**config.mk**
```make
export PLATFORM = ihp-sg13g2
export DESIGN_NAME = twiddle_addr_gen
export DESIGN_NICKNAME = d
export VERILOG_FILES = /design/src/rtl/twiddle_addr_gen.sv
export SDC_FILE = /design/constraint.sdc
export NUM_CORES = 1
export LEC_CHECK = 0
export BUFFER_PORTS_ARGS = -buffer_cell sg13g2_buf_2
export CAP_MARGIN = 20
export CORE_MARGIN = 24
export CORE_UTILIZATION = 25
export CTS_BUF_LIST = sg13g2_buf_4 sg13g2_buf_8 sg13g2_buf_16
export CTS_CLUSTER_DIAMETER = 30
export CTS_CLUSTER_SIZE = 5
export DETAILED_ROUTE_END_ITERATION = 7
export GPL_TIMING_DRIVEN = 0
export SYNTH_ARGS = -nofsm -noshare
export SYNTH_HDL_FRONTEND = slang
export SYNTH_SLANG_ARGS = --single-unit
export TNS_END_PERCENT = 50
```
**constraint.sdc**
```tcl
create_clock -name clk -period 1.95 [get_ports clk]
set_input_delay 0.195 -clock clk [delete_from_list [all_inputs] [get_ports clk]]
set_output_delay 0.195 -clock clk [all_outputs]
set_load 0.02 [all_outputs]
```
**src/rtl/twiddle_addr_gen.sv**
```systemverilog
// Twiddle ROM address sequencer for an in-place NTT/INTT butterfly array.
// Issues two twiddle addresses per pair, stage-major, with 1-cycle ROM tags.
module twiddle_addr_gen #(
  parameter int LOG_N  = 8,
  parameter int ADDR_W = LOG_N + 1
) (
  input  logic                       clk,
  input  logic                       rst_n,
  input  logic                       start,
  input  logic                       mode,
  input  logic                       adv,
  output logic                       rom_en,
  output logic [ADDR_W-1:0]          rom_addra,
  output logic [ADDR_W-1:0]          rom_addrb,
  output logic                       tw_valid,
  output logic [$clog2(LOG_N)-1:0]   tw_stage,
  output logic                       tw_last,
  output logic                       busy,
  output logic                       done
);

  localparam int N  = 1 << LOG_N;
  localparam int TW = $clog2(LOG_N);
  localparam int CW = LOG_N - 2;
  localparam int BW = LOG_N - 1;

  typedef enum logic [1:0] {
    IDLE,
    RUN,
    DRAIN
  } state_t;

  state_t          state;
  state_t          state_nx;
  logic [TW-1:0]   t;
  logic [CW-1:0]   c;
  logic            mode_q;
  logic            t_last;
  logic            c_last;
  logic            final_issue;
  logic [TW-1:0]   s;
  logic [BW-1:0]   b0;
  logic [BW-1:0]   b1;

  // base + 2^s + (b >> (LOG_N-1-s))
  function automatic logic [ADDR_W-1:0] tw_addr(
    input logic [BW-1:0] b,
    input logic [TW-1:0] st,
    input logic          m
  );
    logic [ADDR_W-1:0] base;
    logic [ADDR_W-1:0] pw;
    logic [ADDR_W-1:0] off;
    logic [TW-1:0]     sh;
    base = m ? ADDR_W'(N) : '0;
    pw   = ADDR_W'(1) << st;
    sh   = TW'(LOG_N - 1) - st;
    off  = ADDR_W'(b) >> sh;
    return base + pw + off;
  endfunction

  assign t_last      = (t == TW'(LOG_N - 1));
  assign c_last      = (c == {CW{1'b1}});
  assign final_issue = (state == RUN) && adv &&
                       t_last && c_last;

  assign s  = mode_q ? (TW'(LOG_N - 1) - t) : t;
  assign b0 = {c, 1'b0};
  assign b1 = {c, 1'b1};

  assign rom_addra = (state == RUN) ?
                     tw_addr(b0, s, mode_q) : '0;
  assign rom_addrb = (state == RUN) ?
                     tw_addr(b1, s, mode_q) : '0;

  always_comb begin
    state_nx = state;
    rom_en   = 1'b0;
    busy     = 1'b0;
    done     = 1'b0;
    unique case (state)
      IDLE: begin
        if (start) state_nx = RUN;
      end
      RUN: begin
        busy   = 1'b1;
        rom_en = adv;
        if (final_issue) state_nx = DRAIN;
      end
      DRAIN: begin
        done     = 1'b1;
        state_nx = IDLE;
      end
      default: state_nx = IDLE;
    endcase
  end

  always_ff @(posedge clk) begin
    if (!rst_n) begin
      state    <= IDLE;
      t        <= '0;
      c        <= '0;
      mode_q   <= 1'b0;
      tw_valid <= 1'b0;
      tw_stage <= '0;
      tw_last  <= 1'b0;
    end else begin
      state    <= state_nx;
      tw_valid <= rom_en;
      tw_stage <= t;
      tw_last  <= final_issue;
      if (state == IDLE && start) begin
        t      <= '0;
        c      <= '0;
        mode_q <= mode;
      end else if (rom_en) begin
        if (final_issue) begin
          t <= '0;
          c <= '0;
        end else if (c_last) begin
          t <= t + TW'(1);
          c <= '0;
        end else begin
          c <= c + CW'(1);
        end
      end
    end
  end

endmodule

```
**ihp-sg13g2_excerpts/config.mk**
```make
# Excerpt of ihp-sg13g2/config.mk
# A value set with ?= is a default, which the design's own settings replace.
export DONT_USE_CELLS += \
sg13g2_lgcp_1 \
sg13g2_sighold \
sg13g2_slgcp_1 \
sg13g2_dfrbp_2
export CORE_MARGIN ?= 17.5
export PLACE_DENSITY ?= 0.65
export MIN_ROUTING_LAYER    ?= Metal2
export MAX_ROUTING_LAYER    ?= Metal5
```
**ihp-sg13g2_excerpts/tech.lef**
```lef
# Excerpt of ihp-sg13g2/lef/sg13g2_tech.lef
LAYER Metal2
  TYPE ROUTING ;
  DIRECTION VERTICAL ;
  PITCH 0.48 ;
  WIDTH 0.20 ;
END Metal2
LAYER Metal3
  TYPE ROUTING ;
  DIRECTION HORIZONTAL ;
  PITCH 0.42 ;
  WIDTH 0.20 ;
END Metal3
LAYER Metal4
  TYPE ROUTING ;
  DIRECTION VERTICAL ;
  PITCH 0.48 ;
  WIDTH 0.20 ;
END Metal4
LAYER Metal5
  TYPE ROUTING ;
  DIRECTION HORIZONTAL ;
  PITCH 0.42 ;
  WIDTH 0.20 ;
END Metal5
# Excerpt of ihp-sg13g2/lef/sg13g2_stdcell.lef
SITE CoreSite
  CLASS CORE ;
  SIZE 0.48 BY 3.78 ;
END CoreSite
```
**ihp-sg13g2_excerpts/setRC.tcl**
```tcl
# Excerpt of ihp-sg13g2/setRC.tcl
# kohm/um and pF/um, for estimates until the routed wires are extracted.
set_layer_rc -layer Metal2 -resistance 2.53519E-03 -capacitance 1.69121E-04
set_layer_rc -layer Metal3 -resistance 1.54329E-03 -capacitance 1.82832E-04
set_layer_rc -layer Metal4 -resistance 6.31424E-04 -capacitance 1.66454E-04
set_layer_rc -layer Metal5 -resistance 6.84051E-04 -capacitance 8.57431E-05
set_wire_rc -signal -resistance 2.07259E-03 -capacitance 1.73072E-04
set_wire_rc -clock -resistance 2.48603E-03 -capacitance 1.44812E-04
```
**ihp-sg13g2_excerpts/cells.lib**
```liberty
/* An excerpt, not the whole library; the values are those that the flow read. It holds, for a
   selection of cell families, the type with the most total area after synthesis of run 1. Some
   cells of the worst setup path after layout of run 1 are included. Some of that path's arcs have
   their delay table, with only the index points near the path's slews and loads. Of an arc's
   conditions, only those that set its delay on the path are kept. Further tables are examples, with
   their first few index points only. Everything else is left out. */
/* ihp-sg13g2/lib/sg13g2_stdcell_typ_1p20V_25C.lib */
library (sg13g2_stdcell_typ_1p20V_25C) {
  delay_model : table_lookup;
  capacitive_load_unit (1,pf);
  leakage_power_unit : "1pW";
  time_unit : "1ns";
  voltage_unit : "1V";
  nom_temperature : 25;
  nom_voltage : 1.2;
  operating_conditions (sg13g2_stdcell_typ_1p20V_25C) {
    process : 1;
    temperature : 25;
    voltage : 1.2;
  }
  power_lut_template (POWER_7x7ds1) {
    variable_1 : input_transition_time;
    variable_2 : total_output_net_capacitance;
  }
  lu_table_template (TIMING_DELAY_7x7ds1) {
    variable_1 : input_net_transition;
    variable_2 : total_output_net_capacitance;
  }
  power_lut_template (passive_POWER_7x1ds1) {
    variable_1 : input_transition_time;
  }
  cell (sg13g2_a21oi_1) {
    area : 9.072;
    pin (Y) {
      direction : "output";
      function : "!((A1*A2)+B1)";
      timing () {
        related_pin : "B1";
        timing_sense : negative_unate;
        timing_type : combinational;
        when : "(A1 * !A2)";
        cell_rise (TIMING_DELAY_7x7ds1) {
          index_1 ("0.0186, 0.0966");
          index_2 ("0.001, 0.0234, 0.039");
          values ( \
            "0.0442518, 0.177882, 0.26846", \
            "0.0714742, 0.213119, 0.303945" \
          );
        }
      }
    }
    pin (A1) {
      direction : "input";
      capacitance : 0.00301392;
    }
    pin (A2) {
      direction : "input";
      capacitance : 0.00304949;
    }
    pin (B1) {
      direction : "input";
      capacitance : 0.00287829;
    }
  }
  cell (sg13g2_and2_1) {
    area : 9.072;
    pin (X) {
      direction : "output";
      function : "(A*B)";
      timing () {
        related_pin : "B";
        timing_sense : positive_unate;
        timing_type : combinational;
        cell_rise (TIMING_DELAY_7x7ds1) {
          index_1 ("0.0186, 0.0966");
          index_2 ("0.001, 0.0234");
          values ( \
            "0.0708644, 0.139707", \
            "0.101782, 0.171414" \
          );
        }
      }
    }
    pin (A) {
      direction : "input";
      capacitance : 0.00254256;
    }
    pin (B) {
      direction : "input";
      capacitance : 0.00253612;
    }
  }
  cell (sg13g2_buf_4) {
    area : 14.5152;
    pin (X) {
      direction : "output";
      function : "A";
      timing () {
        related_pin : "A";
        timing_sense : positive_unate;
        timing_type : combinational;
        cell_rise (TIMING_DELAY_7x7ds1) {
          index_1 ("0.0186, 0.0966");
          index_2 ("0.001, 0.0936");
          values ( \
            "0.0708627, 0.146472", \
            "0.112562, 0.189354" \
          );
        }
      }
    }
    pin (A) {
      direction : "input";
      capacitance : 0.00370215;
    }
  }
  cell (sg13g2_dfrbpq_1) {
    area : 48.9888;
    cell_leakage_power : 510.516;
    pin (Q) {
      direction : "output";
      function : "IQ";
      timing () {
        related_pin : "CLK";
        timing_sense : non_unate;
        timing_type : rising_edge;
        cell_rise (TIMING_DELAY_7x7ds1) {
          index_1 ("0.0186, 0.0966, 0.174");
          index_2 ("0.001, 0.0234, 0.039");
          values ( \
            "0.156312, 0.221556, 0.264872", \
            "0.193883, 0.259702, 0.303134", \
            "0.219552, 0.28525, 0.328671" \
          );
        }
      }
    }
    pin (CLK) {
      direction : "input";
      capacitance : 0.00276968;
      internal_power () {
        rise_power (passive_POWER_7x1ds1) {
          index_1 ("0.0186, 0.0966, 0.174");
          values ( \
            "0.0110468, 0.0106605, 0.0106869" \
          );
        }
      }
    }
    pin (D) {
      direction : "input";
      capacitance : 0.00141962;
    }
    pin (RESET_B) {
      direction : "input";
      capacitance : 0.00508666;
    }
    ff (IQ,IQN) {
      clear : "RESET_B'";
      clocked_on : "CLK";
      next_state : "D";
    }
  }
  cell (sg13g2_nand3_1) {
    area : 9.072;
    cell_leakage_power : 87.1848;
    pin (Y) {
      direction : "output";
      function : "!(A*B*C)";
    }
    pin (A) {
      direction : "input";
      capacitance : 0.00287977;
    }
    pin (B) {
      direction : "input";
      capacitance : 0.00300949;
    }
    pin (C) {
      direction : "input";
      capacitance : 0.00297917;
    }
  }
  cell (sg13g2_nor2_1) {
    area : 7.2576;
    cell_leakage_power : 82.9235;
    pin (Y) {
      direction : "output";
      function : "!(A+B)";
      timing () {
        related_pin : "B";
        timing_sense : negative_unate;
        timing_type : combinational;
        cell_rise (TIMING_DELAY_7x7ds1) {
          index_1 ("0.0966, 0.174, 0.3294");
          index_2 ("0.001, 0.0234, 0.039");
          values ( \
            "0.0583183, 0.203188, 0.293381", \
            "0.0706742, 0.236449, 0.327929", \
            "0.0875366, 0.294866, 0.395804" \
          );
        }
      }
      internal_power () {
        related_pin : "B";
        rise_power (POWER_7x7ds1) {
          index_1 ("0.0186, 0.0966, 0.174");
          index_2 ("0.001, 0.0234, 0.039");
          values ( \
            "0.00214703, 0.00254861, 0.00255102", \
            "0.00206685, 0.00230515, 0.00233929", \
            "0.00221496, 0.00228389, 0.00230219" \
          );
        }
      }
    }
    pin (A) {
      direction : "input";
      capacitance : 0.00304068;
    }
    pin (B) {
      direction : "input";
      capacitance : 0.00291906;
    }
  }
  cell (sg13g2_nor2b_1) {
    area : 9.072;
    pin (Y) {
      direction : "output";
      function : "!(A+!B_N)";
      timing () {
        related_pin : "A";
        timing_sense : negative_unate;
        timing_type : combinational;
        cell_fall (TIMING_DELAY_7x7ds1) {
          index_1 ("0.0966, 0.174, 0.3294");
          index_2 ("0.001, 0.0234, 0.039, 0.0648");
          values ( \
            "0.0430792, 0.119788, 0.157283, 0.215415", \
            "0.0544813, 0.15415, 0.198173, 0.261727", \
            "0.0687593, 0.205549, 0.262289, 0.339516" \
          );
        }
      }
    }
    pin (A) {
      direction : "input";
      capacitance : 0.00292348;
    }
    pin (B_N) {
      direction : "input";
      capacitance : 0.00226593;
    }
  }
}
```
# Cells and area after synthesis of run 1, for the excerpt's cell types
[synth_cells_by_type]
columns = ["lib_cell", "n", "area_um2"]
rows = [
  ["dfrbpq_1", 17, 832.8],
  ["nor2_1", 22, 159.7],
  ["nand3_1", 17, 154.2],
  ["nor2b_1", 15, 136.1],
  ["a21oi_1", 13, 117.9],
  ["buf_4", 5, 72.6],
  ["and2_1", 4, 36.3],
  ["other types (20)", 95, 939.7],
  ["total", 188, 2449.3],
]

# Worst setup path after layout of run 1, arc by arc
# Loads are pin plus wire capacitance. Wire resistance can move a delay away from a plain table lookup.
[layout_path_start]
kind = "register to output"
launch_clock_arrival_ns = 0.1792
[layout_arcs]
columns = ["lib_cell", "arc", "edge_in_out", "wire_delay_in_ns", "input_transition_ns", "fanout", "load_cap_pF", "cell_delay_ns", "out_arrival_ns"]
rows = [
  ["dfrbpq_1", "CLK to Q", "rise to rise", 0.0000, 0.0378, 1, 0.0047, 0.1763, 0.3556],
  ["buf_4", "A to X", "rise to rise", 0.0000, 0.0303, 2, 0.0125, 0.0865, 0.4421],
  ["buf_1", "A to X", "rise to rise", 0.0002, 0.0300, 8, 0.0399, 0.1658, 0.6081],
  ["buf_1", "A to X", "rise to rise", 0.0011, 0.1678, 3, 0.0150, 0.1440, 0.7532],
  ["buf_1", "A to X", "rise to rise", 0.0001, 0.0718, 8, 0.0411, 0.1876, 0.9409],
  ["nor2b_1", "A to Y", "rise to fall", 0.0002, 0.1727, 5, 0.0276, 0.1652, 1.1063],
  ["nor2_1", "B to Y", "fall to rise", 0.0003, 0.1182, 2, 0.0080, 0.1091, 1.2157],
  ["a221oi_1", "C1 to Y", "rise to fall", 0.0000, 0.0960, 1, 0.0032, 0.0572, 1.2729],
  ["a21oi_1", "B1 to Y", "fall to rise", 0.0000, 0.0726, 1, 0.0035, 0.0784, 1.3513],
  ["and2_1", "B to X", "rise to rise", 0.0000, 0.0632, 2, 0.0061, 0.1042, 1.4555],
  ["buf_1", "A to X", "rise to rise", 0.0000, 0.0414, 1, 0.0030, 0.0653, 1.5209],
  ["buf_2", "A to X", "rise to rise", 0.0000, 0.0232, 1, 0.0233, 0.0921, 1.6130],
]
[layout_path_end]
arrival_ns = 1.6135
required_time_ns = 1.7550
setup_slack_ns = 0.1415

==> out/results.ini, run 1 <==
[status]
status = completed

[clock_network]
clk_pin_slew_ns = 0.04
clkLatencyLatePin_ns = 0.18
clock_path_buffers = 2
cts_resized = 0
numCtsBuffers = 5
cts_setup_buffers = 0
cts.sinks = 17
clockRootBuffer = buf_4
hold_buffers = 0
cts_tree = done
htree_levels = 2

[synthesis]
synth.distinct_cells = 27
yosysSeqAreaShare_pct = 34.0
synth_area_mm2 = 0.00245
yosysWarnings = 1
synthCells = 188
avgSynthCellArea_um2 = 13.0
ys_seq_elements = 17

[global_routing]
grt_max_degree = 9
grt_pass1_wl_mm = 8.57
antenna_found_initial = 0
grt_usage_pct = 3.47
grt.overflow.total = 0
grt_pass1_vias = 1373

[setup_path]
crit_path_start_kind = register
end_kind = output port
required_ns = 1.75
cp.arrival_ns = 1.61
path_class = register to output port
critPathMaxFanout = 8

[sta]
rsz0062_at_grt = false
finalCritPeriodShare_pct = 92.7
finalClockSkew_ns = 0.00410
setup_viol = 0
min_period_ns = 1.81
fin_setup_tns_ns = 0
final_hold_viol_count = 0
max_freq_ghz = 0.553
max_slew_margin_pct = 90.0
drv_fanout = 0
timing.final.max_slew_violations = 0
tightest_slew_ns = 0.250

[die]
core_area_mm2 = 0.00934
die_x_um = 147
start_util_pct = 26.2
rows = 25
well_tap_count = 0
die_area_mm2 = 0.0216
ios = 31
die_h_um = 147

[drt]
avgViaCountPerCell = 5.37
wl_metal2_mm = 2.96
drc = 0
via_count = 1364
avgRoutedWirePerCell_um = 21.6
first_pass_iters = 4
routed_wl_mm = 5.50
wl_metal4_um = 145
ant_nets = 0
first_iter_violations = 93
metal3_length_mm = 2.39

[placement]
post-dp-hpwl_mm = 4.49
gp_congestion = 0.512
portBuffers = 30

[power_and_ir_drop]
p_leak_nw = 400
ir_worst_vdd_v = 0.00240
total_power_mw = 0.726
cellPowerDensity_mw_per_mm2 = 241

[layout]
fin_nets = 258
layout-drive-gt1-share_pct = 17.7
diodes = 0
area_growth_pct = 23.0

[flow_run]
maxCapViolCount = 0

[min_path]
hold_path.class = input pin to register

cells in the mapped netlist (all sizes together):
cell type / count / area, µm²
nor4: 1 / 21.8
a21oi: 13 / 118
nand3: 17 / 154
xnor2: 5 / 72.6
nand2b: 9 / 87.1
nor2: 22 / 160
nand4: 1 / 10.9
mux2: 3 / 54.4
tiehi: 1 / 7.26
nor2b: 15 / 136
buf: 20 / 185
a22oi: 3 / 32.5
nor3: 4 / 36.3
and2: 4 / 36.3
or2: 4 / 36.3
a221oi: 4 / 58.1
xor2: 5 / 72.6
a21o: 2 / 25.4
nand2: 11 / 79.8
nand3b: 6 / 76.2
o21ai: 11 / 99.8
dfrbpq: 17 / 833
inv: 10 / 56.2
cell families (layout without fill, tap and decap cells):
family	count (synthesis)	count (layout)	share of synthesized area, %
simple gates	94	94	34.1
compound gates	33	33	13.6
buf+inv	30	80	9.85
flops	17	17	34.0
xor+xnor	10	10	5.93
mux	3	3	2.22
other cells	1	17	0.296
worst max-delay path, cell delays in order (launching register included):
cell	delay (ns)
dfrbpq_1	0.18
buf_4	0.09
buf_1	0.17
buf_1	0.14
buf_1	0.19
nor2b_1	0.17
nor2_1	0.11
a221oi_1	0.06
a21oi_1	0.08
and2_1	0.10
buf_1	0.07
buf_2	0.09
state kept, by name, indices dropped and copies added (netlist names):
signal,cells
c,6
mode_q,1
state,2
t,3
tw_last,1
tw_stage,3
tw_valid,1
final timing paths:
path	start	endpoint	slack, ns	depth (start not counted)
setup / recovery	mode_q	rom_addrb[1]	0.14	11
setup reg to reg	c[0]	t[1]	0.71	7
hold reg to reg	state[1]	state[0]	0.30	1
hold / removal	rst_n	tw_stage[0]	0.18	2
metal layers:
layer,part of all wire (%),vias to the layer above,global-route usage (%)
Metal2,54,588,8.65
Metal5,0,-,0
Metal4,2.6,0,0
Metal1,-,748,-
Metal3,43,28,5.57
area by class of cell:
type	instances	area [µm²]
fillers	657	6330
multi-input cells	140	1370
flip-flops and latches	17	833
repair buffers	42	359
plain buffers	20	185
tie cells	17	123
clock buffers	5	72.6
inverters	10	56.2
clock inverters	3	16.3
where the power goes:
group	total, mW	switching (mW)	internal (mW)
clock	0.181	0.0815	0.0986
combinational	0.0677	0.0416	0.0261
sequential	0.477	0.00152	0.476
total	0.726	0.125	0.601
cells in the final DEF, fill, tap and decap left out, types with 2 or more instances in the layout:
master	n
a21o_1	2
nand2b_1	8
xor2_1	5
tiehi	17
xnor2_1	5
buf_4	10
and2_1	4
nand3b_1	6
o21ai_1	11
nor2b_1	15
nand2_1	11
dfrbpq_1	17
a21oi_1	13
buf_2	32
nand3_1	17
buf_1	25
or2_1	4
nor3_1	4
a22oi_1	3
nor2_1	22
inv_1	12
a221oi_1	4
mux2_1	3
through the flow:
stage / hold slack (ns) / std cells / setup slack [ns] / area [µm²] / util, %
after floorplan: 0.265 / 204 / 0.646 / 2570 / -
after global placement: 0.289 / 234 / 0.571 / 2840 / 30.4
after detailed placement: 0.286 / 246 / 0.363 / 2920 / 31.3
after CTS: 0.176 / 254 / 0.156 / 3010 / 32.3
after global routing: 0.177 / 254 / 0.00466 / 3010 / 32.3
final: 0.180 / 254 / 0.142 / 3010 / 32.3
Power figures use the tool's default switching activity.
==> run 2, diff against run 1 <==
CTS_BUF_LIST = sg13g2_buf_16   (was sg13g2_buf_4 sg13g2_buf_8 sg13g2_buf_16)
clock period = 1.72 ns   (was 1.95 ns; I/O delays follow)
==> out/results.ini, run 2 (synthesis gave the netlist of run 1 again) <==
[clock_network]
hold_buffers = 0  ; unchanged
htree_levels = 2  ; unchanged
clock_path_buffers = 2  ; unchanged
clkLatencyLatePin_ns = 0.13  ; was 0.18 ns
cts_tree = done  ; unchanged
cts.sinks = 17  ; unchanged
clockRootBuffer = buf_16  ; was buf_4
clk_pin_slew_ns = 0.02  ; was 0.04 ns
numCtsBuffers = 5  ; unchanged

[sta]
rsz0062_at_grt = false  ; unchanged
finalClockSkew_ns = 0.00220  ; was 0.00410 ns
min_period_ns = 1.59
drv_fanout = 0  ; unchanged
tightest_slew_ns = 0.244  ; was 0.250 ns
timing.final.max_slew_violations = 0  ; unchanged
hold_ws_ns = 0.207  ; was 0.180 ns
final_hold_viol_count = 0  ; unchanged
finalCritPeriodShare_pct = 92.4
max_freq_ghz = 0.629
max_slew_margin_pct = 90.3  ; was 90.0%
fin_setup_tns_ns = 0  ; unchanged
setup_viol = 0  ; unchanged

[layout]
layout-drive-gt1-share_pct = 19.1  ; was 17.7%
final_cell_mix = buf_2, buf_1, nor2_1  ; unchanged
diodes = 0  ; unchanged
largest_reg_flops = 6  ; unchanged
area_growth_pct = 30.3  ; was 23.0%
fin_nets = 260  ; was 258
nFillCells = 636  ; was 657
regMostFlops = c  ; unchanged
top_regs = c: 6 flops, t: 3 flops, tw_stage: 3 flops  ; unchanged
layout_commonest_cell = buf_2  ; unchanged
final_core_util_pct = 34.2  ; was 32.3%

[power_and_ir_drop]
swShare_pct = 16.2  ; was 17.2%
ir_worst_vdd_v = 0.00271  ; was 0.00240 V
p_clk_share_pct = 47.9  ; was 24.9%
p_leak_nw = 397  ; was 400 nW
p_sw_mw = 0.194  ; was 0.125 mW
cellPowerDensity_mw_per_mm2 = 374  ; was 241 mW/mm²
total_power_mw = 1.19  ; was 0.726 mW
pwr-share-seq_pct = 45.5  ; was 65.8%
p_int_mw = 1.00  ; was 0.601 mW
pwr-share-comb_pct = 6.6  ; was 9.3%

[setup_path]
slowest_delay_ns = 0.17  ; was 0.19 ns
crit_path_frequent_cell = buf_2  ; was buf_1
crit_buf_inv = 6  ; unchanged
path_class = register to output port  ; unchanged
cp.arrival_ns = 1.42  ; was 1.61 ns
cp_top_family = buffers and inverters  ; unchanged
cpMaxStageDelayCell = dfrbpq_1  ; was buf_1
cp-startpoint = mode_q  ; unchanged
timing.rr.start = c[0]  ; unchanged
required_ns = 1.55  ; was 1.75 ns
crit_path_start_kind = register  ; unchanged
end_kind = output port  ; unchanged
critPathMaxFanout = 8  ; unchanged
cp_cell_sequence = buf_4, buf_2, buf_1, buf_2, nand2_1, a221oi_1, a21oi_1, a21oi_1, and2_1, buf_1, buf_2  ; was buf_4, buf_1, buf_1, buf_1, nor2b_1, nor2_1, a221oi_1, a21oi_1, and2_1, buf_1, buf_2

[global_routing]
antenna_found_initial = 0  ; unchanged
grt_max_degree = 9  ; unchanged
grt.overflow.total = 0  ; unchanged
grt_pass1_wl_mm = 8.61  ; was 8.57 mm
grt_pass1_vias = 1374  ; was 1373
grt_usage_pct = 3.54  ; was 3.47%

[drt]
avgRoutedWirePerCell_um = 21.8  ; was 21.6 µm
wl_metal2_mm = 3.04  ; was 2.96 mm
metal3_length_mm = 2.44  ; was 2.39 mm
first_iter_violations = 105  ; was 93
ant_nets = 0  ; unchanged
routed_wl_mm = 5.58  ; was 5.50 mm
wl_metal4_um = 102  ; was 145 µm
via_count = 1363  ; was 1364
avgViaCountPerCell = 5.32  ; was 5.37
drc = 0  ; unchanged
first_pass_iters = 4  ; unchanged

[min_path]
hold_start = rst_n  ; unchanged
hold_path.class = input pin to register  ; unchanged

[die]
die_area_mm2 = 0.0216  ; unchanged
core_area_mm2 = 0.00934  ; unchanged
rows = 25  ; unchanged
ios = 31  ; unchanged
die_h_um = 147  ; unchanged
well_tap_count = 0  ; unchanged
start_util_pct = 26.2  ; unchanged
die_x_um = 147  ; unchanged

[status]
status = completed  ; unchanged

[placement]
gp_congestion = 0.512  ; unchanged
portBuffers = 30  ; unchanged
post-dp-hpwl_mm = 4.49  ; unchanged

[flow_run]
maxCapViolCount = 0  ; unchanged

==> run 2: cell count changes in the layout (fill, tap and decap cells not counted), sizes merged <==
cell,before,now
buf,67,69
==> run 2: stage by stage <==
stage / worst slack [ns] / cells / instance area [µm²]
after floorplan: 0.439 / 204 / 2570
after global placement: 0.364 / 234 / 2840
after detailed placement: 0.156 / 246 / 2920
after CTS: 0.00308 / 254 / 3170
after global routing: 0.0248 / 256 / 3190
final: 0.131 / 256 / 3190
==> run 2: what timing repair did <==
item / in CTS / in global routing
gates resized for setup: 0 / 4
endpoints found under the setup margin: 0 / 11
setup buffers: 0 / 2
==> run 2: path summary, 6_finish.rpt <==
path | to | slack (ns) | cells past startpoint
hold reg to reg | state[0] | 0.30 | 1
hold / removal | tw_stage[0] | 0.21 | 2
setup reg to reg | t[1] | 0.50 | 7
setup / recovery | rom_addrb[1] | 0.13 | 11
==> run 2: power by group through the flow <==
stage | Sequential, mW | Combinational, mW | Clock, mW
after floorplan | 0.547 | 0.0502 | 0
after global placement | 0.547 | 0.0742 | 0
after detailed placement | 0.547 | 0.0774 | 0
after CTS | 0.544 | 0.0776 | 0.580
after global routing | 0.544 | 0.0882 | 0.592
final | 0.544 | 0.0788 | 0.572
==> run 2: metal layers <==
layer,up-vias,GRT usage [%],share of wire (%)
Metal5,-,0,0
Metal2,584,8.82,54
Metal1,752,-,-
Metal4,0,0,1.8
Metal3,27,5.67,44
==> run 2: final cells by class <==
class | count | area (µm²) | share of cell area [%]
inverter | 10 | 56.2 | 1.76
timing repair buffer | 44 | 379 | 11.9
sequential | 17 | 833 | 26.1
clock inverter | 3 | 16.3 | 0.512
buffer | 20 | 185 | 5.80
tie | 17 | 123 | 3.87
clock buffer | 5 | 227 | 7.11
multi-input combinational | 140 | 1370 | 43.0
==> run 3, diff against run 2 <==
SETUP_SLACK_MARGIN = 0.15   (was unset)
==> out/results.ini, run 3 (synthesis gave the netlist of run 1 again) <==
[setup_path]
cpMaxStageDelayCell = dfrbpq_1  ; unchanged
end_kind = output port  ; unchanged
path_class = register to output port  ; unchanged
crit_buf_inv = 6  ; unchanged
cp_cell_sequence = buf_4, buf_8, buf_2, buf_4, nand2_1, a221oi_1, a21oi_1, a21oi_1, and2_1, buf_1, buf_2  ; was buf_4, buf_2, buf_1, buf_2, nand2_1, a221oi_1, a21oi_1, a21oi_1, and2_1, buf_1, buf_2
slowest_delay_ns = 0.17  ; about the same
r2r-end = t[1]  ; unchanged
cp.depth = 11  ; unchanged
cp.arrival_ns = 1.32  ; was 1.42 ns
rr_worst_depth = 7  ; unchanged
endpoint = rom_addrb[1]  ; unchanged
cp-startpoint = mode_q  ; unchanged
required_ns = 1.55  ; about the same
cp_top_family = buffers and inverters  ; unchanged
crit_path_start_kind = register  ; unchanged
r2r_setup_slack_ns = 0.49  ; was 0.50 ns
timing.rr.start = c[0]  ; unchanged
critPathMaxFanout = 8  ; unchanged

[global_routing]
antenna_found_initial = 0  ; unchanged
grt.overflow.total = 0  ; unchanged
grt_pass1_wl_mm = 8.72  ; was 8.61 mm
grt_usage_pct = 3.58  ; was 3.54%
grt_max_degree = 9  ; unchanged
grt_pass1_vias = 1398  ; was 1374

[die]
die_area_mm2 = 0.0216  ; unchanged
die_h_um = 147  ; unchanged
rows = 25  ; unchanged
ios = 31  ; unchanged
core_area_mm2 = 0.00934  ; unchanged
well_tap_count = 0  ; unchanged
die_x_um = 147  ; unchanged
start_util_pct = 26.2  ; unchanged

[clock_network]
cts_tree = done  ; unchanged
htree_levels = 2  ; unchanged
cts.sinks = 17  ; unchanged
clockRootBuffer = buf_16  ; unchanged
clk_pin_slew_ns = 0.02  ; about the same
hold_buffers = 0  ; unchanged
numCtsBuffers = 5  ; unchanged
clkLatencyLatePin_ns = 0.13  ; about the same
clock_path_buffers = 2  ; unchanged

[flow_run]
maxCapViolCount = 0  ; unchanged

[layout]
layout_commonest_cell = buf_2  ; unchanged
final_cell_mix = buf_2, nor2_1  ; was buf_2, buf_1, nor2_1
area_growth_pct = 33.6  ; was 30.3%
layout-drive-gt1-share_pct = 23.7  ; was 19.1%
final_area_mm2 = 0.00327  ; was 0.00319 mm²
regMostFlops = c  ; unchanged
diodes = 0  ; unchanged
fin_nets = 261  ; was 260
largest_reg_flops = 6  ; unchanged
regArea_um2 = 833  ; unchanged
final_core_util_pct = 35.0  ; was 34.2%
nFillCells = 637  ; was 636
multi_input_area_mm2 = 0.00138  ; was 0.00137 mm²
top_regs = c: 6 flops, t: 3 flops, tw_stage: 3 flops  ; unchanged

[status]
status = completed  ; unchanged

[placement]
gp_congestion = 0.512  ; unchanged
placed_cell_area_mm2 = 0.00292  ; unchanged
portBuffers = 30  ; unchanged
post-dp-hpwl_mm = 4.49  ; unchanged

[sta]
finalCritPeriodShare_pct = 86.6  ; was 92.4%
min_period_ns = 1.49  ; was 1.59 ns
tightest_slew_ns = 0.244  ; about the same
drv_fanout = 0  ; unchanged
max_slew_margin_pct = 90.3  ; about the same
fin_setup_tns_ns = 0  ; unchanged
finalClockSkew_ns = 0.00214  ; was 0.00220 ns
setup_viol = 0  ; unchanged
timing.final.max_slew_violations = 0  ; unchanged
final_hold_viol_count = 0  ; unchanged
max_freq_ghz = 0.671  ; was 0.629 GHz
hold_ws_ns = 0.207  ; about the same
rsz0062_at_grt = true  ; was false

[drt]
first_pass_iters = 4  ; unchanged
via_count = 1404  ; was 1363
avgViaCountPerCell = 5.46  ; was 5.32
ant_nets = 0  ; unchanged
routed_wl_mm = 5.80  ; was 5.58 mm
first_iter_violations = 115  ; was 105
drc = 0  ; unchanged
avgRoutedWirePerCell_um = 22.5  ; was 21.8 µm

[power_and_ir_drop]
p_int_mw = 1.00  ; about the same
p_sw_mw = 0.194  ; about the same
cellPowerDensity_mw_per_mm2 = 366  ; was 374 mW/mm²
pwr-share-comb_pct = 7.0  ; was 6.6%
p_clk_share_pct = 47.7  ; was 47.9%
pwr-share-seq_pct = 45.3  ; was 45.5%
swShare_pct = 16.2  ; about the same
ir_worst_vdd_v = 0.00259  ; was 0.00271 V
p_leak_nw = 393  ; was 397 nW
total_power_mw = 1.20  ; was 1.19 mW

[min_path]
hold_start = rst_n  ; unchanged
hold_path.class = input pin to register  ; unchanged

-- run 3: per-layer routing --
layer   track usage, %  up-vias  routed length, µm
Metal5               0        -                  0
Metal4               0        0                167
Metal3            5.73       40               2470
Metal2            8.95      614               3160
Metal1               -      750                  -
-- run 3: cell type report --
class                      count  share of cell area [%]
multi-input combinational    140                    42.3
buffer                        20                    5.77
tie                           17                    3.77
sequential                    17                    25.5
clock inverter                 3                   0.499
inverter                      10                    1.77
timing repair buffer          45                    13.5
clock buffer                   5                    6.93
-- run 3: per-stage QoR --
stage / cells / setup WS [ns]
global route: 257 / 0.124
global placement: 234 / 0.364
CTS: 256 / 0.146
detailed placement: 246 / 0.156
finish: 257 / 0.230
floorplan: 204 / 0.439
-- run 3: worst reg2reg max path: stages, from the launching register on --
cell and delay [ns]:
dfrbpq_1 0.17, buf_2 0.07, buf_1 0.18, nand3_1 0.16, nor4_2 0.22, nand3_1 0.14
xnor2_1 0.12, nor2_1 0.05
-- run 3: timing repair --
item | 4_1_cts | 5_1_grt
gates cloned | 0 | 0
pin swaps | 1 | 4
setup buffers | 2 | 1
gates resized for setup | 6 | 15
endpoints found under the setup margin | 15 | 10
-- run 3: worst min-delay path by stage --
| stage | depth (start not counted) | end |
|---|---|---|
| 2_1_floorplan | 1 | tw_stage[0] |
| 3_3_place_gp | 1 | state[0] |
| 3_5_place_dp | 1 | state[0] |
| 4_1_cts | 2 | tw_stage[0] |
| 5_1_grt | 2 | tw_stage[0] |
| 6_report | 2 | tw_stage[0] |
-- run 3: power groups by stage --
stage / registers, mW / clock network [mW] / logic, mW
finish: 0.544 / 0.571 / 0.0839
global route: 0.544 / 0.592 / 0.0933
global placement: 0.547 / 0 / 0.0742
CTS: 0.544 / 0.580 / 0.0802
floorplan: 0.547 / 0 / 0.0502
detailed placement: 0.547 / 0 / 0.0774
